$ cat src/rtl/snake_gfx_pkg.sv
// rtl/snake_gfx_pkg.sv - shared glyph geometry, colour width and blink state encoding
package snake_gfx_pkg;

    localparam int GLYPH_W    = 20;
    localparam int GLYPH_H    = 20;
    localparam int GLYPH_BITS = GLYPH_W * GLYPH_H;
    localparam int LETTER_W   = 4;
    localparam int RGB_W      = 12;
    localparam int COORD_W    = 10;

    typedef enum logic [1:0] {
        ST_IDLE = 2'd0,
        ST_SHOW = 2'd1,
        ST_HIDE = 2'd2
    } blink_state_t;

    // Bitmaps are stored MSB first: row 0 / col 0 lives at bit GLYPH_BITS-1.
    function automatic logic [8:0] glyph_bit_index(input logic [4:0] row, input logic [4:0] col);
        return 9'(GLYPH_BITS - 1) - (9'(row) * 9'(GLYPH_W) + 9'(col));
    endfunction

endpackage

$ cat src/rtl/blink_fsm.sv
// rtl/blink_fsm.sv - frame tick detection and SHOW/HIDE blink state machine
module blink_fsm
    import snake_gfx_pkg::*;
#(
    parameter int BLINK_FRAMES = 30
) (
    input  logic               clock_25,
    input  logic               reset_n,
    input  logic [COORD_W-1:0] pixel_x,
    input  logic [COORD_W-1:0] pixel_y,
    input  logic               game_over,
    output logic               show_en
);

    localparam int CW = $clog2(BLINK_FRAMES + 1);
    localparam logic [CW-1:0] LAST_TICK = CW'(BLINK_FRAMES - 1);

    blink_state_t  state;
    logic [CW-1:0] frame_cnt;
    logic          at_origin;
    logic          at_origin_q;
    logic          frame_tick;

    // Edge-detect the origin so a scan parked on (0,0) still counts as one frame.
    assign at_origin  = (pixel_x == '0) && (pixel_y == '0);
    assign frame_tick = at_origin & ~at_origin_q;

    always_ff @(posedge clock_25) begin
        if (!reset_n) begin
            state       <= ST_IDLE;
            frame_cnt   <= '0;
            show_en     <= 1'b0;
            at_origin_q <= 1'b0;
        end else begin
            at_origin_q <= at_origin;
            if (!game_over) begin
                state     <= ST_IDLE;
                frame_cnt <= '0;
                show_en   <= 1'b0;
            end else begin
                case (state)
                    ST_IDLE: begin
                        state     <= ST_SHOW;
                        frame_cnt <= '0;
                        show_en   <= 1'b1;
                    end
                    ST_SHOW: begin
                        if (frame_tick) begin
                            if (frame_cnt == LAST_TICK) begin
                                state     <= ST_HIDE;
                                frame_cnt <= '0;
                                show_en   <= 1'b0;
                            end else begin
                                frame_cnt <= frame_cnt + 1'b1;
                            end
                        end
                    end
                    ST_HIDE: begin
                        if (frame_tick) begin
                            if (frame_cnt == LAST_TICK) begin
                                state     <= ST_SHOW;
                                frame_cnt <= '0;
                                show_en   <= 1'b1;
                            end else begin
                                frame_cnt <= frame_cnt + 1'b1;
                            end
                        end
                    end
                    default: begin
                        state     <= ST_IDLE;
                        frame_cnt <= '0;
                        show_en   <= 1'b0;
                    end
                endcase
            end
        end
    end

endmodule

$ cat src/rtl/game_over_renderer.sv
// rtl/game_over_renderer.sv - scans the GAME OVER text box, fetches glyph bits and emits pixel colour
module game_over_renderer
    import snake_gfx_pkg::*;
#(
    parameter int               ORIGIN_X     = 140,
    parameter int               ORIGIN_Y     = 200,
    parameter int               SCALE_LOG2   = 1,
    parameter int               NUM_LETTERS  = 9,
    parameter int               BLINK_FRAMES = 30,
    parameter logic [RGB_W-1:0] TEXT_RGB     = 12'h0F0
) (
    input  logic                  clock_25,
    input  logic                  reset_n,
    input  logic [COORD_W-1:0]    pixel_x,
    input  logic [COORD_W-1:0]    pixel_y,
    input  logic                  video_on,
    input  logic                  game_over,
    input  logic [GLYPH_BITS-1:0] letter_count_over,
    output logic [LETTER_W-1:0]   selected_letter_over,
    output logic                  pixel_on,
    output logic [RGB_W-1:0]      text_rgb,
    output logic                  video_on_d
);

    localparam int CELL  = 1 << SCALE_LOG2;
    localparam int BOX_W = NUM_LETTERS * GLYPH_W * CELL;
    localparam int BOX_H = GLYPH_H * CELL;
    localparam int SUB_W = (SCALE_LOG2 > 0) ? SCALE_LOG2 : 1;

    localparam logic [SUB_W-1:0]    SUB_LAST    = SUB_W'(CELL - 1);
    localparam logic [4:0]          COL_LAST    = 5'(GLYPH_W - 1);
    localparam logic [LETTER_W-1:0] LETTER_LAST = LETTER_W'(NUM_LETTERS - 1);

    logic                show_en;
    logic                in_box;
    logic                at_start;
    logic [COORD_W-1:0]  y_off;
    logic [4:0]          row_cur;

    logic [SUB_W-1:0]    sub_q, sub_cur, sub_nxt;
    logic [4:0]          col_q, col_cur, col_nxt;
    logic [LETTER_W-1:0] letter_q, letter_cur, letter_nxt;

    logic [4:0]          row_s0, col_s0, row_s1, col_s1;
    logic                in_box_s0, in_box_s1;
    logic                vid_s0, vid_s1;
    logic                glyph_bit;
    logic                lit;

    blink_fsm #(
        .BLINK_FRAMES(BLINK_FRAMES)
    ) u_blink_fsm (
        .clock_25 (clock_25),
        .reset_n  (reset_n),
        .pixel_x  (pixel_x),
        .pixel_y  (pixel_y),
        .game_over(game_over),
        .show_en  (show_en)
    );

    assign in_box = ({1'b0, pixel_x} >= 11'(ORIGIN_X)) && ({1'b0, pixel_x} < 11'(ORIGIN_X + BOX_W))
                 && ({1'b0, pixel_y} >= 11'(ORIGIN_Y)) && ({1'b0, pixel_y} < 11'(ORIGIN_Y + BOX_H));
    assign at_start = (pixel_x == COORD_W'(ORIGIN_X));
    assign y_off    = pixel_y - COORD_W'(ORIGIN_Y);
    assign row_cur  = 5'(y_off >> SCALE_LOG2);

    // The counters hold the position of the current pixel; the left edge forces zero
    // on the same cycle so column 0 is never stale from the previous line.
    always_comb begin
        sub_cur    = at_start ? '0 : sub_q;
        col_cur    = at_start ? '0 : col_q;
        letter_cur = at_start ? '0 : letter_q;
        sub_nxt    = sub_cur;
        col_nxt    = col_cur;
        letter_nxt = letter_cur;
        if (in_box) begin
            if (sub_cur == SUB_LAST) begin
                sub_nxt = '0;
                if (col_cur == COL_LAST) begin
                    col_nxt    = '0;
                    letter_nxt = (letter_cur == LETTER_LAST) ? letter_cur : letter_cur + 1'b1;
                end else begin
                    col_nxt = col_cur + 1'b1;
                end
            end else begin
                sub_nxt = sub_cur + 1'b1;
            end
        end
    end

    always_ff @(posedge clock_25) begin
        if (!reset_n) begin
            sub_q    <= '0;
            col_q    <= '0;
            letter_q <= '0;
        end else begin
            sub_q    <= sub_nxt;
            col_q    <= col_nxt;
            letter_q <= letter_nxt;
        end
    end

    // Stage 0 drives the ROM address; stage 1 waits out the ROM's registered read.
    always_ff @(posedge clock_25) begin
        if (!reset_n) begin
            selected_letter_over <= '0;
            row_s0               <= '0;
            col_s0               <= '0;
            in_box_s0            <= 1'b0;
            vid_s0               <= 1'b0;
            row_s1               <= '0;
            col_s1               <= '0;
            in_box_s1            <= 1'b0;
            vid_s1               <= 1'b0;
        end else begin
            if (in_box) begin
                selected_letter_over <= letter_cur;
            end
            row_s0    <= in_box ? row_cur : '0;
            col_s0    <= in_box ? col_cur : '0;
            in_box_s0 <= in_box;
            vid_s0    <= video_on;
            row_s1    <= row_s0;
            col_s1    <= col_s0;
            in_box_s1 <= in_box_s0;
            vid_s1    <= vid_s0;
        end
    end

    assign glyph_bit = letter_count_over[glyph_bit_index(row_s1, col_s1)];
    assign lit       = glyph_bit & in_box_s1 & vid_s1 & show_en;

    always_ff @(posedge clock_25) begin
        if (!reset_n) begin
            pixel_on   <= 1'b0;
            text_rgb   <= '0;
            video_on_d <= 1'b0;
        end else begin
            pixel_on   <= lit;
            text_rgb   <= lit ? TEXT_RGB : '0;
            video_on_d <= vid_s1;
        end
    end

endmodule

$ cat config.mk
export PLATFORM = asap7
export DESIGN_NAME = game_over_renderer
export DESIGN_NICKNAME = d
export VERILOG_FILES = /design/src/rtl/snake_gfx_pkg.sv /design/src/rtl/blink_fsm.sv /design/src/rtl/game_over_renderer.sv
export SDC_FILE = /design/constraint.sdc
export NUM_CORES = 1
export LEC_CHECK = 0
export ABC_CLOCK_PERIOD_IN_PS = 480
export BUFFER_PORTS_ARGS = -buffer_cell BUFx2_ASAP7_75t_R
export CAP_MARGIN = 15
export CORE_UTILIZATION = 40
export CORNER = TC
export CTS_BUF_LIST = BUFx4_ASAP7_75t_R
export DETAILED_ROUTE_END_ITERATION = 7
export PLACE_DENSITY_LB_ADDON = 0.15
export SYNTH_ARGS = -nofsm -noshare
export SYNTH_HDL_FRONTEND = slang
export SYNTH_SLANG_ARGS = --single-unit
export TNS_END_PERCENT = 10
$ cat constraint.sdc
# times in ps, capacitances in fF
create_clock -name clock_25 -period 480 [get_ports clock_25]
set_input_delay 72 -clock clock_25 [delete_from_list [all_inputs] [get_ports clock_25]]
set_output_delay 72 -clock clock_25 [all_outputs]
set_load 2 [all_outputs]
# ---- After elaboration in Yosys (flattened, before gate mapping)
# Index checks and enable logic that the tools add are counted.
dict set report classes {
  addsub 7
  mul 1
  n_lt_le_gt_ge 5
  n_eq_ne 10
  n_mux 26
  n_bitwise 5
  reduce_logical 12
}
# cell count
set op_table {}
lappend op_table {{5-bit 2-to-1 mux} 5}
lappend op_table {{10-bit by 8-bit >= comparator with 1-bit output, second input constant} 2}
lappend op_table {{10-bit zero test} 2}
lappend op_table {{4-bit 2-to-1 mux} 5}
lappend op_table {{5-bit by 1-bit adder with 5-bit output, second input constant} 2}
lappend op_table {{10-bit by 8-bit == test with 1-bit output, second input constant} 1}
lappend op_table {{5-bit == test, second input constant} 2}
lappend op_table {{10-bit by 8-bit less-than comparator with 1-bit output, second input constant} 1}
lappend op_table {{10-bit by 9-bit less-than comparator with 1-bit output, second input constant} 1}
lappend op_table {{9-bit by 10-bit less-than comparator with 1-bit output, second input constant} 1}
lappend op_table {{9-bit by 5-bit adder with 9-bit output} 1}
lappend op_table {{1-bit binary-select mux with 9-bit select} 1}
lappend op_table {{9-bit subtractor, first input constant} 1}
lappend op_table {{1-bit 2-to-1 mux} 8}
lappend op_table {{2-bit 2-to-1 mux} 4}
lappend op_table {{8-bit 2-to-1 mux} 1}
lappend op_table {{2-bit by 1-bit inequality test with 1-bit output, second input constant} 4}
lappend op_table {{5-bit by 3-bit multiplier with 7-bit output, second input constant} 1}
lappend op_table {{2-bit one-hot mux with 3 select lines} 1}
lappend op_table {{6-bit by 4-bit subtractor with 6-bit output, second input constant} 1}
lappend op_table {{4-bit by 1-bit adder with 4-bit output, second input constant} 1}
lappend op_table {{1-bit bitwise AND} 4}
lappend op_table {{4-bit == test, second input constant} 1}
lappend op_table {{1-bit logical AND} 4}
lappend op_table {{other kinds (10)} 11}
dict set report word_totals {
  ff_bits 61
  in_bits 424
  out_inout_bits 18
  elab_cells 85
}

# ---- Longest topological paths before layout
# Gate-level depths: netlist of run 1.
dict set report depth {
  ltp_word 9
  mapped_depth 13
  ltp_nobuf 10
}

# ---- By module
# A second synthesis of run 1 with hierarchy kept.
dict set report hier_totals {
  cells_unflattened 1065
  hier_area_um2 103.693
}
# mod instances cells_per_inst area_each_um2
set modules_own_cells {}
lappend modules_own_cells {game_over_renderer 1 1011 97.219}
lappend modules_own_cells {blink_fsm 1 54 6.474}

# ---- Least setup slack after synthesis of run 1
# Ideal clock, no wire load.
dict set report synth_path {
  kind {flip-flop to flip-flop}
  start {register row_s1[0]}
  end {register text_rgb[6]}
  setup_time_ps 21.4
  t_arrival_ps 395.2
  path_slack_ps 63.4
  path_stages_with_launch 12
  n_path_buf 1
  synth_period_minus_slack_ps 416.6
  cell_sequence {DFFHQNx1 -> BUFx2 -> NOR2x1 -> FAx1 -> OR3x1 -> AO21x1 -> AND4x1 -> AOI21x1 -> OR2x2 -> XNOR2x2 -> OA221x2 -> AOI211x1}
}
dict set report synth_via {
  elab_chain_cells 9
}
# item line_no
set synth_lines {}
lappend synth_lines {{start, declared} game_over_renderer.sv:44} ;# logic [4:0] row_s0, col_s0, row_s1, col_s1;
lappend synth_lines {{start signal, assigned} game_over_renderer.sv:123} ;# row_s1 <= row_s0;
lappend synth_lines {{5-bit by 3-bit multiplier with 7-bit output} snake_gfx_pkg.sv:19} ;# return 9'(GLYPH_BITS - 1) - (9'(row) * 9'(GLYPH_W) + 9'(col));
lappend synth_lines {{9-bit by 5-bit adder with 9-bit output} snake_gfx_pkg.sv:19}
lappend synth_lines {{9-bit subtractor} snake_gfx_pkg.sv:19}
lappend synth_lines {{1-bit binary-select mux with 9-bit select} game_over_renderer.sv:130} ;# assign glyph_bit = letter_count_over[glyph_bit_index(row_s1, col_s1)];
lappend synth_lines {{1-bit 2-to-1 mux (implied by the code)} game_over_renderer.sv:130}
lappend synth_lines {{1-bit bitwise AND (3 in a row)} game_over_renderer.sv:131} ;# assign lit = glyph_bit & in_box_s1 & vid_s1 & show_en;
lappend synth_lines {{8-bit 2-to-1 mux} game_over_renderer.sv:140} ;# text_rgb <= lit ? TEXT_RGB : '0;
lappend synth_lines {{end signal, assigned} game_over_renderer.sv:140}
lappend synth_lines {{end, declared} game_over_renderer.sv:21} ;# output logic [RGB_W-1:0] text_rgb,
# Every way passes these cells. The select of a mux whose other input is x is not followed.
# A chain may end at the register's enable or synchronous reset.

# ---- Worst setup path after layout of run 1
dict set report layout_path {
  start {register col_s1[0]}
  end {register text_rgb[6]}
}
dict set report layout_via {
  elab_chain_cells 8
}
# item line_no
set layout_lines {}
lappend layout_lines {{start, declared} game_over_renderer.sv:44}
lappend layout_lines {{start signal, assigned} game_over_renderer.sv:124} ;# col_s1 <= col_s0;
lappend layout_lines {{9-bit by 5-bit adder with 9-bit output} snake_gfx_pkg.sv:19}
lappend layout_lines {{9-bit subtractor} snake_gfx_pkg.sv:19}
lappend layout_lines {{1-bit binary-select mux with 9-bit select} game_over_renderer.sv:130}
lappend layout_lines {{1-bit 2-to-1 mux (implied by the code)} game_over_renderer.sv:130}
lappend layout_lines {{1-bit bitwise AND (3 in a row)} game_over_renderer.sv:131}
lappend layout_lines {{8-bit 2-to-1 mux} game_over_renderer.sv:140}
# Every way passes these cells. The select of a mux whose other input is x is not followed.

==> metrics.csv, run 1 <==
metric;value;unit
hold_depth;2;
fin_total_pwr;303;uW
start_kind;flop;
fin_cells;1609;
cts_made_buffers;5;
cap_violations;0;
wl;3710;um
intPower;219;uW
rsz0062_at_grt;false;
relSlewSlack;11.9;%
fin_worst_hold_slack;29.2;ps
syn_area;110;um^2
drv_slew;0;
cts_hold_repair.buffers;0;
first_pass_iters;4;
setup_slack;-18.8;ps
synth_ff_type;DFFHQNx1;
dieArea;344;um^2
ys_types;40;
reg2reg_depth;9;
die_h;18.5;um
finalSetupViolations;1;
synthArstFlopShare;0;%
fin_crit;499;ps
cts_resized;0;
hold_violations;0;
yosysWarningCount;1;
crit_fanout;100;
clk_pin_slew;27;ps
power.share.clock;19.0;%
ir_drop;0.00156;V
areaGrowthSynthToFinish;28.1;%
finClkSkew;3.57;ps
cts.sinks;48;
cts_buffer_depth;2;
grt_pass1_vias;10308;
swShare;27.9;%
crit_top_cell;OA211x2;
drtIter0Drc;426;
finalNetCount;1914;
antenna_cells;0;
routedWlPerCell;2.31;um
cp.required;525;ps
dp.cells;1601;
utilization;52.6;%
num_rows;60;
track_usage;12.3;%
synth_seq_cells;48;
num-fill-cells;1656;
via_count;11320;
cp-end-kind;flop;
start_util;41.1;%
combPwrFrac;41.9;%
cellLeakagePower;0.126;uW
grt_start_max_net_pins;101;
vias_per_cell;7.04;
grt_pass1_wl;5420;um
status;finished with violations;
crit_path_top_delay_cell;OA211x2;
totalNegativeSetupSlack;-18.8;ps
violations;setup timing;
clock_latency;58;ps
fmax;2000;MHz
coreArea;267;um^2
drc;0;
yosysSeqAreaShare;12.8;%
htree_num_levels;2;
drt.antenna.violating_nets;0;
worstPathArrival;544;ps
crit_type;reg -> reg;
gp_congestion;0.596;
path_cells;BUFx6f > OA211x2 > OR3x1 > OA211x2 > AO21x1 > AO211x2 > AND4x1 > OA221x2 > AOI211x1;
syn_area_per_cell;0.0979;um^2
cts_tree;built;
root_buffer;BUFx4;
die_w;18.5;um
io_pins;442;
syn_inst;1119;
seqPwrFrac;39.1;%
worst_path_largest_cell_delay;97;ps
p_switching;84.7;uW
post-cts-setup-buffers;0;
tightest_slew;282;ps
min_path_type;in -> reg;
dp.final_hpwl;3070;um
drive_gt1_share;51.9;%
cellPowerDensity;2160;nW/um^2
overflow;0;
period_share;104;%
io_buffers;433;
## final timing paths
path | startpoint | to | slack (ps)
setup / recovery | col_s1[0] | text_rgb[6] | -19
hold / removal | video_on | vid_s0 | 29
setup reg to reg | col_s1[0] | text_rgb[6] | -19
hold reg to reg | col_s0[4] | col_s1[4] | 46
## cell families after synthesis
group	after synthesis	share of synthesized area, %
AO/OA/AOI/OAI	308	32.9
XOR/XNOR	26	3.82
adder cells (fa/ha/maj)	2	0.373
buffers and inverters	316	15.8
flip-flops	48	12.8
other	1	0.0399
AND/OR/NAND/NOR	418	34.3
## flip-flops by register name (all words and copies together), names as in the netlist
| signal | count |
|---|---|
| u_blink_fsm.frame_cnt | 5 |
| u_blink_fsm.state | 1 |
| row_s1 | 5 |
| text_rgb | 1 |
| col_s0 | 5 |
| in_box_s0 | 1 |
| row_s0 | 5 |
| sub_q | 1 |
| col_s1 | 5 |
| col_q | 5 |
| letter_q | 4 |
| u_blink_fsm.show_en | 1 |
| vid_s0 | 1 |
| vid_s1 | 1 |
| selected_letter_over | 4 |
| u_blink_fsm.at_origin_q | 1 |
| video_on_d | 1 |
| in_box_s1 | 1 |
## cells in the mapped netlist (all sizes together), types with 2 or more instances
cell type	number	area, um^2
BUF	98	7.73
AOI211	3	0.525
OA33	10	1.46
AO33	4	0.583
XNOR2	16	2.58
XOR2	10	1.60
AND2	33	3.06
OR5	3	0.350
OA21	14	1.43
OR2	8	0.700
NAND2	204	17.9
AND3	27	2.36
NOR2	31	2.71
INV	218	9.55
NOR3	2	0.321
AO21	35	3.06
AND4	9	0.919
DFFHQN	48	14.0
AO211	3	0.700
FA	2	0.408
OA211	209	24.4
AOI21	19	2.22
OR3	83	7.26
AO22	3	0.394
NAND3	2	0.321
OAI21	4	0.467
OR4	11	1.12
AND5	5	0.583
## worst max-delay path: cells and delay by family, from the launching register on
family	cells	cell delay [ps]
buf+inv	1	38
compound gates	6	234
simple gates	2	48
flops	1	88
## stage by stage
step / setup slack, ps / instance area [um^2]
finish: -18.8 / 140
global route: 2.98 / 140
CTS: 36.0 / 140
detailed placement: 36.0 / 140
global placement: 37.8 / 140
floorplan: 63.4 / 110
## area by class of cell
type                       count  area [um^2]  area share, %
clock buffer                   5        0.510          0.363
sequential                    48         14.1           10.0
tap                          120         3.50           2.49
clock inverter                 3        0.175          0.125
multi-input combinational    754         78.2           55.7
inverter                     218         9.55           6.80
timing repair buffer         453         34.0           24.2
tie                            8        0.350          0.249
## placed cells by master, fill, tap and decap left out, types with 5 or more instances in the layout
| cell type | instances |
|---|---|
| AND2x2 | 30 |
| BUFx4 | 5 |
| AND3x1 | 27 |
| OA33x2 | 10 |
| XOR2x2 | 10 |
| XNOR2x2 | 15 |
| NAND2x1 | 203 |
| BUFx6f | 10 |
| AND4x1 | 9 |
| DFFHQNx1 | 46 |
| NOR2x1 | 31 |
| BUFx3 | 9 |
| INVx1 | 217 |
| OR2x2 | 8 |
| AOI21x1 | 19 |
| OR3x1 | 83 |
| AO21x1 | 35 |
| AND5x1 | 5 |
| OA211x2 | 209 |
| OR4x1 | 11 |
| TIELOx1 | 8 |
| BUFx2 | 433 |
| OA21x2 | 14 |
## power by group through the flow
stage	clock, uW	sequential [uW]	combinational, uW
after floorplan	0	124	57.6
after global placement	0	124	126
after detailed placement	0	124	127
after CTS	59.1	119	127
after global routing	62.6	119	133
final	57.6	119	127
## layer usage
metal / routed length (um) / track usage [%]
M7: 0 / 0
M6: 0 / 0
M5: 360 / 6.60
M4: 604 / 7.47
M3: 1460 / 20.6
M2: 1290 / 26.9
Power figures use the tool's default switching activity.
==> run 2, diff against run 1 <==
- CORE_UTILIZATION: 40 -> 30
==> metrics.csv, run 2 (same netlist as run 1, synthesis figures left out) <==
metric;value;unit
intPower;220;uW
dp.final_hpwl;3290;um
grt_pass1_vias;10412;
cellPowerDensity;2200;nW/um^2
relSlewSlack;15.9;%
cts_resized;0;
drv_slew;0;
vias_per_cell;6.99;
setup_slack;-17.6;ps
dp.cells;1621;
first_pass_iters;4;
post-cts-setup-buffers;0;
cap_violations;0;
track_usage;10.5;%
io_pins;442;
totalNegativeSetupSlack;-17.6;ps
finalSetupViolations;1;
grt_start_max_net_pins;98;
routedWlPerCell;2.48;um
fin_cells;1629;
root_buffer;BUFx4;
crit_fanout;97;
ir_drop;0.00126;V
io_buffers;433;
wl;4040;um
wl_m3;1630;um
fmax;2010;MHz
period_share;104;%
swShare;29.0;%
m2_length;1560;um
via_count;11380;
start_kind;flop;
start_util;30.4;%
overflow;0;
antenna_cells;0;
final_common_cell;BUFx2;
cts_tree;built;
cp-end-kind;flop;
violations;setup timing;
finClkSkew;3.94;ps
cts_buffer_depth;2;
drt.antenna.violating_nets;0;
die_h;21.1;um
layout_common_cells;BUFx2, INVx1, OA211x2;
p_switching;89.7;uW
power.share.clock;20.3;%
areaGrowthSynthToFinish;28.7;%
combPwrFrac;41.4;%
htree_num_levels;2;
cp.required;526;ps
rsz0062_at_grt;false;
crit_type;reg -> reg;
fin_crit;498;ps
seqPwrFrac;38.3;%
min_path_type;in -> reg;
route.m4.wl;483;um
die_w;21.1;um
hold_violations;0;
tightest_slew;269;ps
cts.sinks;48;
dieArea;446;um^2
cts_made_buffers;5;
grt_pass1_wl;5890;um
drtIter0Drc;284;
cts_hold_repair.buffers;0;
coreArea;360;um^2
finalNetCount;1914;
clk_pin_slew;28;ps
cellLeakagePower;0.126;uW
num_rows;70;
clock_latency;60;ps
worstPathArrival;543;ps
drive_gt1_share;52.0;%
gp_congestion;0.603;
drc;0;
status;finished with violations;
==> run 2: changes by cell type in the layout (fill, tap and decap cells not counted) <==
| cell | delta |
|---|---|
| BUFx3 | +1 |
| BUFx6f | -1 |
| INVx1 | -1 |
| INVx6 | +1 |
==> run 2: area by class of cell <==
| class | count | area (um^2) |
|---|---|---|
| fillers | 2042 | 219 |
| multi-input cells | 754 | 78.2 |
| repair buffers | 453 | 34.0 |
| flip-flops and latches | 48 | 14.1 |
| inverters | 218 | 9.56 |
| well taps | 140 | 4.08 |
| clock buffers | 5 | 0.510 |
| tie cells | 8 | 0.350 |
| clock inverters | 3 | 0.233 |
==> run 2: routing by layer <==
layer	vias to the layer above	GRT usage [%]	share of wire [%]
M7	-	0	0
M6	0	0	0
M5	2	5.76	9.3
M4	278	5.24	12
M3	802	17.9	40
M2	5781	23.1	38
M1	4517	-	-
==> run 2: power by group through the flow <==
stage | logic (uW) | clock network [uW] | registers (uW)
floorplan | 57.6 | 0 | 124
global placement | 128 | 0 | 124
detailed placement | 128 | 0 | 124
CTS | 128 | 64.8 | 119
global route | 135 | 67.5 | 119
finish | 128 | 62.8 | 119
==> run 2: final timing paths <==
check | start | end | slack, ps | cells past startpoint
worst min-delay path | game_over | u_blink_fsm.show_en | 27 | 2
worst max register to register | col_s1[0] | text_rgb[6] | -18 | 9
worst max-delay path | col_s1[0] | text_rgb[6] | -18 | 9
worst min register to register | col_s0[1] | col_s1[1] | 44 | 1
==> run 2: stage by stage <==
stage	area (um^2)	utilization, %	total power, uW	setup slack (ps)	hold slack [ps]
2_1_floorplan	110	-	181	63.4	48.9
3_3_place_gp	140	38.9	251	44.9	48.2
3_5_place_dp	140	38.9	252	41.3	48.2
4_1_cts	141	39.1	312	42.8	25.7
5_1_grt	141	39.1	321	4.51	24.5
6_report	141	39.1	310	-17.6	27.4
==> run 2: critical path, stage by stage (launching register included) <==
cell      delay, ps
DFFHQNx3         77
BUFx6f           33
BUFx10           39
OA211x2         102
OR3x1            34
AND5x1           24
OR5x1            46
AOI211x1         19
NOR2x1           15
AOI211x1         15
